## src/rtl/fpu_sequencer_if.sv

```systemverilog
`default_nettype none
// ============================================================================
// Module      : fpu_sequencer_if
// Description : Request/response bundle between the EX stage and the FP
//               sequencer.
//               Request  : in_valid, in_ready, in_op[3:0], in_a[31:0],
//                          in_b[31:0], in_tag[TAG_W-1:0], flush
//               Response : out_valid, out_ready, out_data[31:0],
//                          out_tag[TAG_W-1:0], out_illegal
//               modport master : EX stage / result consumer side
//               modport slave  : sequencer side
// Revision    : 1.0  initial release
// ============================================================================
interface fpu_sequencer_if #(
    parameter int TAG_W = 5
) ();
    logic             in_valid;
    logic             in_ready;
    logic [3:0]       in_op;
    logic [31:0]      in_a;
    logic [31:0]      in_b;
    logic [TAG_W-1:0] in_tag;
    logic             flush;
    logic             out_valid;
    logic             out_ready;
    logic [31:0]      out_data;
    logic [TAG_W-1:0] out_tag;
    logic             out_illegal;

    modport master (
        output in_valid, in_op, in_a, in_b, in_tag, flush, out_ready,
        input  in_ready, out_valid, out_data, out_tag, out_illegal
    );

    modport slave (
        input  in_valid, in_op, in_a, in_b, in_tag, flush, out_ready,
        output in_ready, out_valid, out_data, out_tag, out_illegal
    );
endinterface
`default_nettype wire

```

## src/rtl/fpu_sequencer.sv

```systemverilog
`default_nettype none
// ============================================================================
// Module      : fpu_sequencer
// Description : Single-outstanding issue controller in front of dsp_float.
//               Accepts one FP op, drives registered operands into dsp_float
//               and holds them for the op's fixed latency, captures the
//               selected result bus and returns it with its tag over a
//               valid/ready handshake. in_ready doubles as the EX-stage stall.
// Ports       : clk                 clock, rising edge
//               rst                 asynchronous reset, active-low
//               bus (slave)         request/response handshake bundle
//               dsp_left_op/right   registered operands to dsp_float
//               dsp_*_res           the ten dsp_float result outputs
//               busy                sequencer not idle
// Revision    : 1.0  initial release
// ============================================================================
module fpu_sequencer #(
    parameter int LAT_ADDSUB = 3,
    parameter int LAT_MUL    = 3,
    parameter int LAT_DIV    = 12,
    parameter int LAT_SQRT   = 12,
    parameter int LAT_CMP    = 1,
    parameter int LAT_CVT    = 2,
    parameter int TAG_W      = 5
) (
    input  wire logic        clk,
    input  wire logic        rst,
    fpu_sequencer_if.slave   bus,
    output logic [31:0]      dsp_left_op,
    output logic [31:0]      dsp_right_op,
    input  wire logic [31:0] dsp_int_float_res,
    input  wire logic [31:0] dsp_float_int_res,
    input  wire logic [31:0] dsp_float_add_res,
    input  wire logic [31:0] dsp_float_sub_res,
    input  wire logic [31:0] dsp_float_mul_res,
    input  wire logic [31:0] dsp_float_div_res,
    input  wire logic [31:0] dsp_float_sqrt_res,
    input  wire logic        dsp_float_eq_res,
    input  wire logic        dsp_float_lt_res,
    input  wire logic        dsp_float_lte_res,
    output logic             busy
);

    localparam int C_MAX_AB   = (LAT_ADDSUB > LAT_MUL)  ? LAT_ADDSUB : LAT_MUL;
    localparam int C_MAX_DS   = (LAT_DIV    > LAT_SQRT) ? LAT_DIV    : LAT_SQRT;
    localparam int C_MAX_CC   = (LAT_CMP    > LAT_CVT)  ? LAT_CMP    : LAT_CVT;
    localparam int C_MAX_ABDS = (C_MAX_AB   > C_MAX_DS) ? C_MAX_AB   : C_MAX_DS;
    localparam int C_MAX_LAT  = (C_MAX_ABDS > C_MAX_CC) ? C_MAX_ABDS : C_MAX_CC;
    localparam int CNT_W      = $clog2(C_MAX_LAT) + 1;

    localparam logic [3:0] C_OP_FADD  = 4'd0;
    localparam logic [3:0] C_OP_FSUB  = 4'd1;
    localparam logic [3:0] C_OP_FMUL  = 4'd2;
    localparam logic [3:0] C_OP_FDIV  = 4'd3;
    localparam logic [3:0] C_OP_FSQRT = 4'd4;
    localparam logic [3:0] C_OP_FEQ   = 4'd5;
    localparam logic [3:0] C_OP_FLT   = 4'd6;
    localparam logic [3:0] C_OP_FLE   = 4'd7;
    localparam logic [3:0] C_OP_CVTSW = 4'd8;
    localparam logic [3:0] C_OP_CVTWS = 4'd9;

    typedef enum logic [1:0] {
        S_IDLE = 2'd0,
        S_EXEC = 2'd1,
        S_DONE = 2'd2
    } state_t;

    state_t             r_state;
    logic [CNT_W-1:0]   r_cnt;
    logic [3:0]         r_op;
    logic [TAG_W-1:0]   r_tag;
    logic [31:0]        r_left;
    logic [31:0]        r_right;
    logic [31:0]        r_out_data;
    logic               r_out_valid;
    logic               r_out_illegal;

    logic [31:0]        w_result;
    logic               w_illegal;
    logic               w_accept;

    // Counter preload is latency minus one so that the capture edge lands
    // exactly LAT cycles after the accepting edge. Illegal ops take 1 cycle.
    function automatic logic [CNT_W-1:0] lat_preload(input logic [3:0] op);
        case (op)
            C_OP_FADD, C_OP_FSUB:           return CNT_W'(LAT_ADDSUB - 1);
            C_OP_FMUL:                      return CNT_W'(LAT_MUL - 1);
            C_OP_FDIV:                      return CNT_W'(LAT_DIV - 1);
            C_OP_FSQRT:                     return CNT_W'(LAT_SQRT - 1);
            C_OP_FEQ, C_OP_FLT, C_OP_FLE:   return CNT_W'(LAT_CMP - 1);
            C_OP_CVTSW, C_OP_CVTWS:         return CNT_W'(LAT_CVT - 1);
            default:                        return '0;
        endcase
    endfunction

    // Result select by the latched op; compare bits are zero-extended.
    always_comb begin
        w_result = '0;
        case (r_op)
            C_OP_FADD:  w_result = dsp_float_add_res;
            C_OP_FSUB:  w_result = dsp_float_sub_res;
            C_OP_FMUL:  w_result = dsp_float_mul_res;
            C_OP_FDIV:  w_result = dsp_float_div_res;
            C_OP_FSQRT: w_result = dsp_float_sqrt_res;
            C_OP_FEQ:   w_result = {31'd0, dsp_float_eq_res};
            C_OP_FLT:   w_result = {31'd0, dsp_float_lt_res};
            C_OP_FLE:   w_result = {31'd0, dsp_float_lte_res};
            C_OP_CVTSW: w_result = dsp_int_float_res;
            C_OP_CVTWS: w_result = dsp_float_int_res;
            default:    w_result = '0;
        endcase
    end

    assign w_illegal = (r_op > C_OP_CVTWS);

    // A flush in IDLE blocks acceptance for that cycle.
    assign bus.in_ready = (r_state == S_IDLE) && !bus.flush;
    assign w_accept     = bus.in_valid && bus.in_ready;

    always_ff @(posedge clk or negedge rst) begin
        if (!rst) begin
            r_state       <= S_IDLE;
            r_cnt         <= '0;
            r_op          <= '0;
            r_tag         <= '0;
            r_left        <= '0;
            r_right       <= '0;
            r_out_data    <= '0;
            r_out_valid   <= 1'b0;
            r_out_illegal <= 1'b0;
        end else if (bus.flush) begin
            // Kill whatever is in flight; operands keep their last value.
            r_state     <= S_IDLE;
            r_out_valid <= 1'b0;
        end else begin
            case (r_state)
                S_IDLE: begin
                    if (w_accept) begin
                        r_left  <= bus.in_a;
                        r_right <= bus.in_b;
                        r_op    <= bus.in_op;
                        r_tag   <= bus.in_tag;
                        r_cnt   <= lat_preload(bus.in_op);
                        r_state <= S_EXEC;
                    end
                end
                S_EXEC: begin
                    if (r_cnt == '0) begin
                        r_out_data    <= w_illegal ? 32'd0 : w_result;
                        r_out_illegal <= w_illegal;
                        r_out_valid   <= 1'b1;
                        r_state       <= S_DONE;
                    end else begin
                        r_cnt <= r_cnt - 1'b1;
                    end
                end
                S_DONE: begin
                    if (bus.out_ready) begin
                        r_out_valid <= 1'b0;
                        r_state     <= S_IDLE;
                    end
                end
                default: begin
                    r_state     <= S_IDLE;
                    r_out_valid <= 1'b0;
                end
            endcase
        end
    end

    assign dsp_left_op     = r_left;
    assign dsp_right_op    = r_right;
    assign bus.out_valid   = r_out_valid;
    assign bus.out_data    = r_out_data;
    assign bus.out_tag     = r_tag;
    assign bus.out_illegal = r_out_illegal;
    assign busy            = (r_state != S_IDLE);

endmodule
`default_nettype wire
```

## src/flat_wrapper.sv

```systemverilog
// flat-port wrapper written by rule: the top's interface ports become plain ports
module fpu_sequencer_flat 
#(
    parameter int LAT_ADDSUB = 3,
    parameter int LAT_MUL    = 3,
    parameter int LAT_DIV    = 12,
    parameter int LAT_SQRT   = 12,
    parameter int LAT_CMP    = 1,
    parameter int LAT_CVT    = 2,
    parameter int TAG_W      = 5
)
  (clk, rst, dsp_left_op, dsp_right_op, dsp_int_float_res, dsp_float_int_res, dsp_float_add_res, dsp_float_sub_res, dsp_float_mul_res, dsp_float_div_res, dsp_float_sqrt_res, dsp_float_eq_res, dsp_float_lt_res, dsp_float_lte_res, busy, bus_in_valid, bus_in_op, bus_in_a, bus_in_b, bus_in_tag, bus_flush, bus_out_ready, bus_in_ready, bus_out_valid, bus_out_data, bus_out_tag, bus_out_illegal);
  fpu_sequencer_if #(.TAG_W(TAG_W)) bus_i ();
  input  wire logic clk;
  input  wire logic rst;
  output logic [31:0] dsp_left_op;
  output logic [31:0] dsp_right_op;
  input  wire logic [31:0] dsp_int_float_res;
  input  wire logic [31:0] dsp_float_int_res;
  input  wire logic [31:0] dsp_float_add_res;
  input  wire logic [31:0] dsp_float_sub_res;
  input  wire logic [31:0] dsp_float_mul_res;
  input  wire logic [31:0] dsp_float_div_res;
  input  wire logic [31:0] dsp_float_sqrt_res;
  input  wire logic dsp_float_eq_res;
  input  wire logic dsp_float_lt_res;
  input  wire logic dsp_float_lte_res;
  output logic busy;
  input wire logic [$bits(bus_i.in_valid)-1:0] bus_in_valid;
  input wire logic [$bits(bus_i.in_op)-1:0] bus_in_op;
  input wire logic [$bits(bus_i.in_a)-1:0] bus_in_a;
  input wire logic [$bits(bus_i.in_b)-1:0] bus_in_b;
  input wire logic [$bits(bus_i.in_tag)-1:0] bus_in_tag;
  input wire logic [$bits(bus_i.flush)-1:0] bus_flush;
  input wire logic [$bits(bus_i.out_ready)-1:0] bus_out_ready;
  output wire logic [$bits(bus_i.in_ready)-1:0] bus_in_ready;
  output wire logic [$bits(bus_i.out_valid)-1:0] bus_out_valid;
  output wire logic [$bits(bus_i.out_data)-1:0] bus_out_data;
  output wire logic [$bits(bus_i.out_tag)-1:0] bus_out_tag;
  output wire logic [$bits(bus_i.out_illegal)-1:0] bus_out_illegal;
  assign bus_i.in_valid = bus_in_valid;
  assign bus_i.in_op = bus_in_op;
  assign bus_i.in_a = bus_in_a;
  assign bus_i.in_b = bus_in_b;
  assign bus_i.in_tag = bus_in_tag;
  assign bus_i.flush = bus_flush;
  assign bus_i.out_ready = bus_out_ready;
  assign bus_in_ready = bus_i.in_ready;
  assign bus_out_valid = bus_i.out_valid;
  assign bus_out_data = bus_i.out_data;
  assign bus_out_tag = bus_i.out_tag;
  assign bus_out_illegal = bus_i.out_illegal;
  fpu_sequencer #(.LAT_ADDSUB(LAT_ADDSUB), .LAT_MUL(LAT_MUL), .LAT_DIV(LAT_DIV), .LAT_SQRT(LAT_SQRT), .LAT_CMP(LAT_CMP), .LAT_CVT(LAT_CVT), .TAG_W(TAG_W)) u_core (.clk(clk), .rst(rst), .bus(bus_i), .dsp_left_op(dsp_left_op), .dsp_right_op(dsp_right_op), .dsp_int_float_res(dsp_int_float_res), .dsp_float_int_res(dsp_float_int_res), .dsp_float_add_res(dsp_float_add_res), .dsp_float_sub_res(dsp_float_sub_res), .dsp_float_mul_res(dsp_float_mul_res), .dsp_float_div_res(dsp_float_div_res), .dsp_float_sqrt_res(dsp_float_sqrt_res), .dsp_float_eq_res(dsp_float_eq_res), .dsp_float_lt_res(dsp_float_lt_res), .dsp_float_lte_res(dsp_float_lte_res), .busy(busy));
endmodule
```

## config.mk

```make
export PLATFORM = asap7
export DESIGN_NAME = fpu_sequencer_flat
export DESIGN_NICKNAME = d
export VERILOG_FILES = /design/src/rtl/fpu_sequencer_if.sv /design/src/rtl/fpu_sequencer.sv /design/src/flat_wrapper.sv
export SDC_FILE = /design/constraint.sdc
export NUM_CORES = 1
export LEC_CHECK = 0
export ABC_AREA = 1
export CAP_MARGIN = 20
export CORE_ASPECT_RATIO = 0.6
export CORE_MARGIN = 1.5
export CORE_UTILIZATION = 55
export CORNER = WC
export CTS_CLUSTER_SIZE = 10
export DETAILED_ROUTE_END_ITERATION = 16
export DONT_BUFFER_PORTS = 1
export PLACE_DENSITY = 0.77
export SYNTH_ARGS = -nofsm -noshare
export SYNTH_HDL_FRONTEND = slang
export SYNTH_SLANG_ARGS = --single-unit
```

## constraint.sdc

```tcl
# times in ps, capacitances in fF
create_clock -name clk -period 1080 [get_ports clk]
set_clock_uncertainty 15 [all_clocks]
set_input_delay 108 -clock clk [delete_from_list [all_inputs] [get_ports clk]]
set_output_delay 108 -clock clk [all_outputs]
set_load 0.5 [all_outputs]
```

==> flow_summary.toml <==
[place]
dp_cells = 955
globalplace.congestion = 0.595
dp_slack_ps = 436
port_buffers = 0
hpwl_um = 2410

[cells_and_area]
syn2layout_area_growth_pct = 19.4
instances_no_fill = 1152
num_antenna_cells = 0
final_nets = 1366
drive_gt1_share_pct = 22.6

[setup_path]
r2r_cells = 10
criticalPathCategory = "register to register"
crit_fanout = 21
cpMostUsedCell = "BUFx2"
r2r_start = "u_core.r_op[0]$_DFFE_PN0P_"
arrival_ps = 740
crit_chain = "INVx2, NAND2x2, NOR2x1, BUFx2, AOI22x1, BUFx2, NAND2x1, BUFx2, OAI21x1, OAI21x1"
ff2ff_setup_slack_ps = 409
cp_slowest_cell = "BUFx2"
worst_setup_path_start_kind = "register"
max_stage_delay_ps = 131
end_kind = "register"
r2r_end = "u_core.bus.out_data[17]$_DFFE_PN0P_"
crit_required_ps = 1149

[synthesis]
ys_types = 29
synth_seq_cells = 114
synth_top_cell_area_share_pct = 40.0
yosys.area.top_type = "DFFASRHQNx1"
synth_area_leaders = "DFFASRHQNx1, NAND2x1, AOI22x1, OAI21x1, AO21x1"
synthTopCellsByCount = "NAND2x1, INVx1, DFFASRHQNx1"
netlist_area_sq_um = 108
yosysMostFrequentCell = "NAND2x1"
ys_warn_count = 1
synth-main-ff-cell = "DFFASRHQNx1"
syn_avg_cell_area_sq_um = 0.134
yosysSeqAreaShare_pct = 40.0
syn_inst = 804
async_reset_ff_share_pct = 100

[sta]
worst_slack_ps = 409
fmax_mhz = 1490
tns_ps = 0
final-hold-violation-count = 0
drv_slew = 0
whs_ps = 1.74
tightest_slew_ps = 256
fin_crit_sh_pct = 62.1
slew-limit-headroom_pct = 20.0
rsz0062_at_grt = "false"
setup_viol = 0
layout_min_cycle_time_ps = 671

[cts]
cts_hold_buf = 159
insertion_delay_ps = 124
ctsHtreeMaxLevel = 4
cts_sinks = 114
clk_pin_slew_ps = 23
cts_root_buf = "BUFx4"
postCtsSetupRepairBufs = 0
cts_buffer_depth = 2
cts_tree = "done"
cts_made_buffers = 17

[power]
power.total_mw = 0.497
leakagePower_nw = 1240
powerDensity_nw_per_um2 = 3860
peakVddDrop_v = 0.00146

[grt]
grt_pass1_vias = 8141
track_usage_pct = 12.9
grt_pass1_wl_um = 4710
grt_max_degree = 115
grt_overflow = 0

[worst_hold_path]
hold_end = "u_core.bus.out_data[11]$_DFFE_PN0P_"
worst_hold_path.num_cells = 4
hold_class = "input pin to register"
min_from = "dsp_float_sub_res[11]"

[die]
dieArea_sq_um = 292
die_w_um = 21.1
initial_utilization_pct = 56.8
core_sq_um = 190
die_h_um = 13.8
ioPinCount = 410
rows = 39

[routing]
vias = 8999
wirelength_um = 3270
ant_nets = 0
drt_iter0_drc = 249
first_pass_iters = 5
avgRoutedWirePerCell_um = 2.84
viasPerCell = 7.81
drc = 0

[job]
max-cap-violations = 0

[status]
status = "complete, no violations"
## sequential cells by signal, indices dropped and copies added (netlist names), 2 cells and up
register / count
u_core.bus.out_data: 32
u_core.bus.out_tag: 5
u_core.dsp_left_op: 32
u_core.dsp_right_op: 32
u_core.r_cnt: 5
u_core.r_op: 4
u_core.r_state: 2
## worst max path at each step
stage,startpoint,to,cells past startpoint
after floorplan,u_core.r_cnt[0]$_DFFE_PN0P_,u_core.bus.out_data[17]$_DFFE_PN0P_,9
after global placement,u_core.r_state[0]$_DFFE_PN0P_,u_core.dsp_right_op[12]$_DFFE_PN0P_,7
after detailed placement,u_core.r_state[0]$_DFFE_PN0P_,u_core.dsp_right_op[18]$_DFFE_PN0P_,7
after CTS,u_core.r_op[0]$_DFFE_PN0P_,u_core.bus.out_data[17]$_DFFE_PN0P_,10
after global routing,u_core.r_op[0]$_DFFE_PN0P_,u_core.bus.out_data[17]$_DFFE_PN0P_,10
final,u_core.r_op[0]$_DFFE_PN0P_,u_core.bus.out_data[17]$_DFFE_PN0P_,10
## worst max-delay path, delay by kind of cell (launching register included)
family          cells  cell delay, ps
compound gates      3              72
buf+inv             4             253
flops               1             130
simple gates        3             144
## stage by stage
stage | util, % | cell area (sq um)
global route | 67.8 | 129
floorplan | - | 113
detailed placement | 58.4 | 111
global placement | 58.4 | 111
finish | 67.8 | 129
CTS | 67.4 | 128
## power breakdown
part / switching (mW) / leakage (nW) / internal, mW / total (mW)
combinational: 0.128 / 873 / 0.0844 / 0.213
sequential: 0.0231 / 261 / 0.149 / 0.173
clock: 0.0467 / 101 / 0.0647 / 0.111
## layer usage
layer  global-route usage [%]  wire, um  share of wire [%]
M5                       7.23       319                9.8
M2                       27.0       923                 28
M4                       8.72       693                 21
M7                          0         0                  0
M3                       21.6      1330                 41
M6                          0         0                  0
## placed cells by master, fill, tap and decap left out, types with 7 or more instances in the layout
master       count
NAND2x1        126
NAND3x1         28
INVx2            7
AND3x1          84
OAI21x1         65
BUFx2          170
BUFx10          18
TIEHIx1        114
AO21x1          85
AOI22x1         63
DFFASRHQNx1    114
AND2x2          10
NOR2x1          16
INVx1          119
## cell type report
class                           instances  area [sq um]
Inverter                              127          5.70
Tie cell                              114          4.99
Multi-Input combinational cell        513          54.1
Clock inverter                         12          1.39
Timing Repair Buffer                  174          13.2
Sequential cell                       114          43.2
Fill cell                             892          61.1
Tap cell                               78          2.27
Clock buffer                           20          3.95
## cell families after synthesis
group / after synthesis / synth area share, %
flip-flops: 114 / 40.0
buffers and inverters: 176 / 9.80
other: 1 / 0.0405
AND/OR/NAND/NOR: 290 / 26.5
AO/OA/AOI/OAI: 223 / 23.6
(Power assumes the default switching activity.)
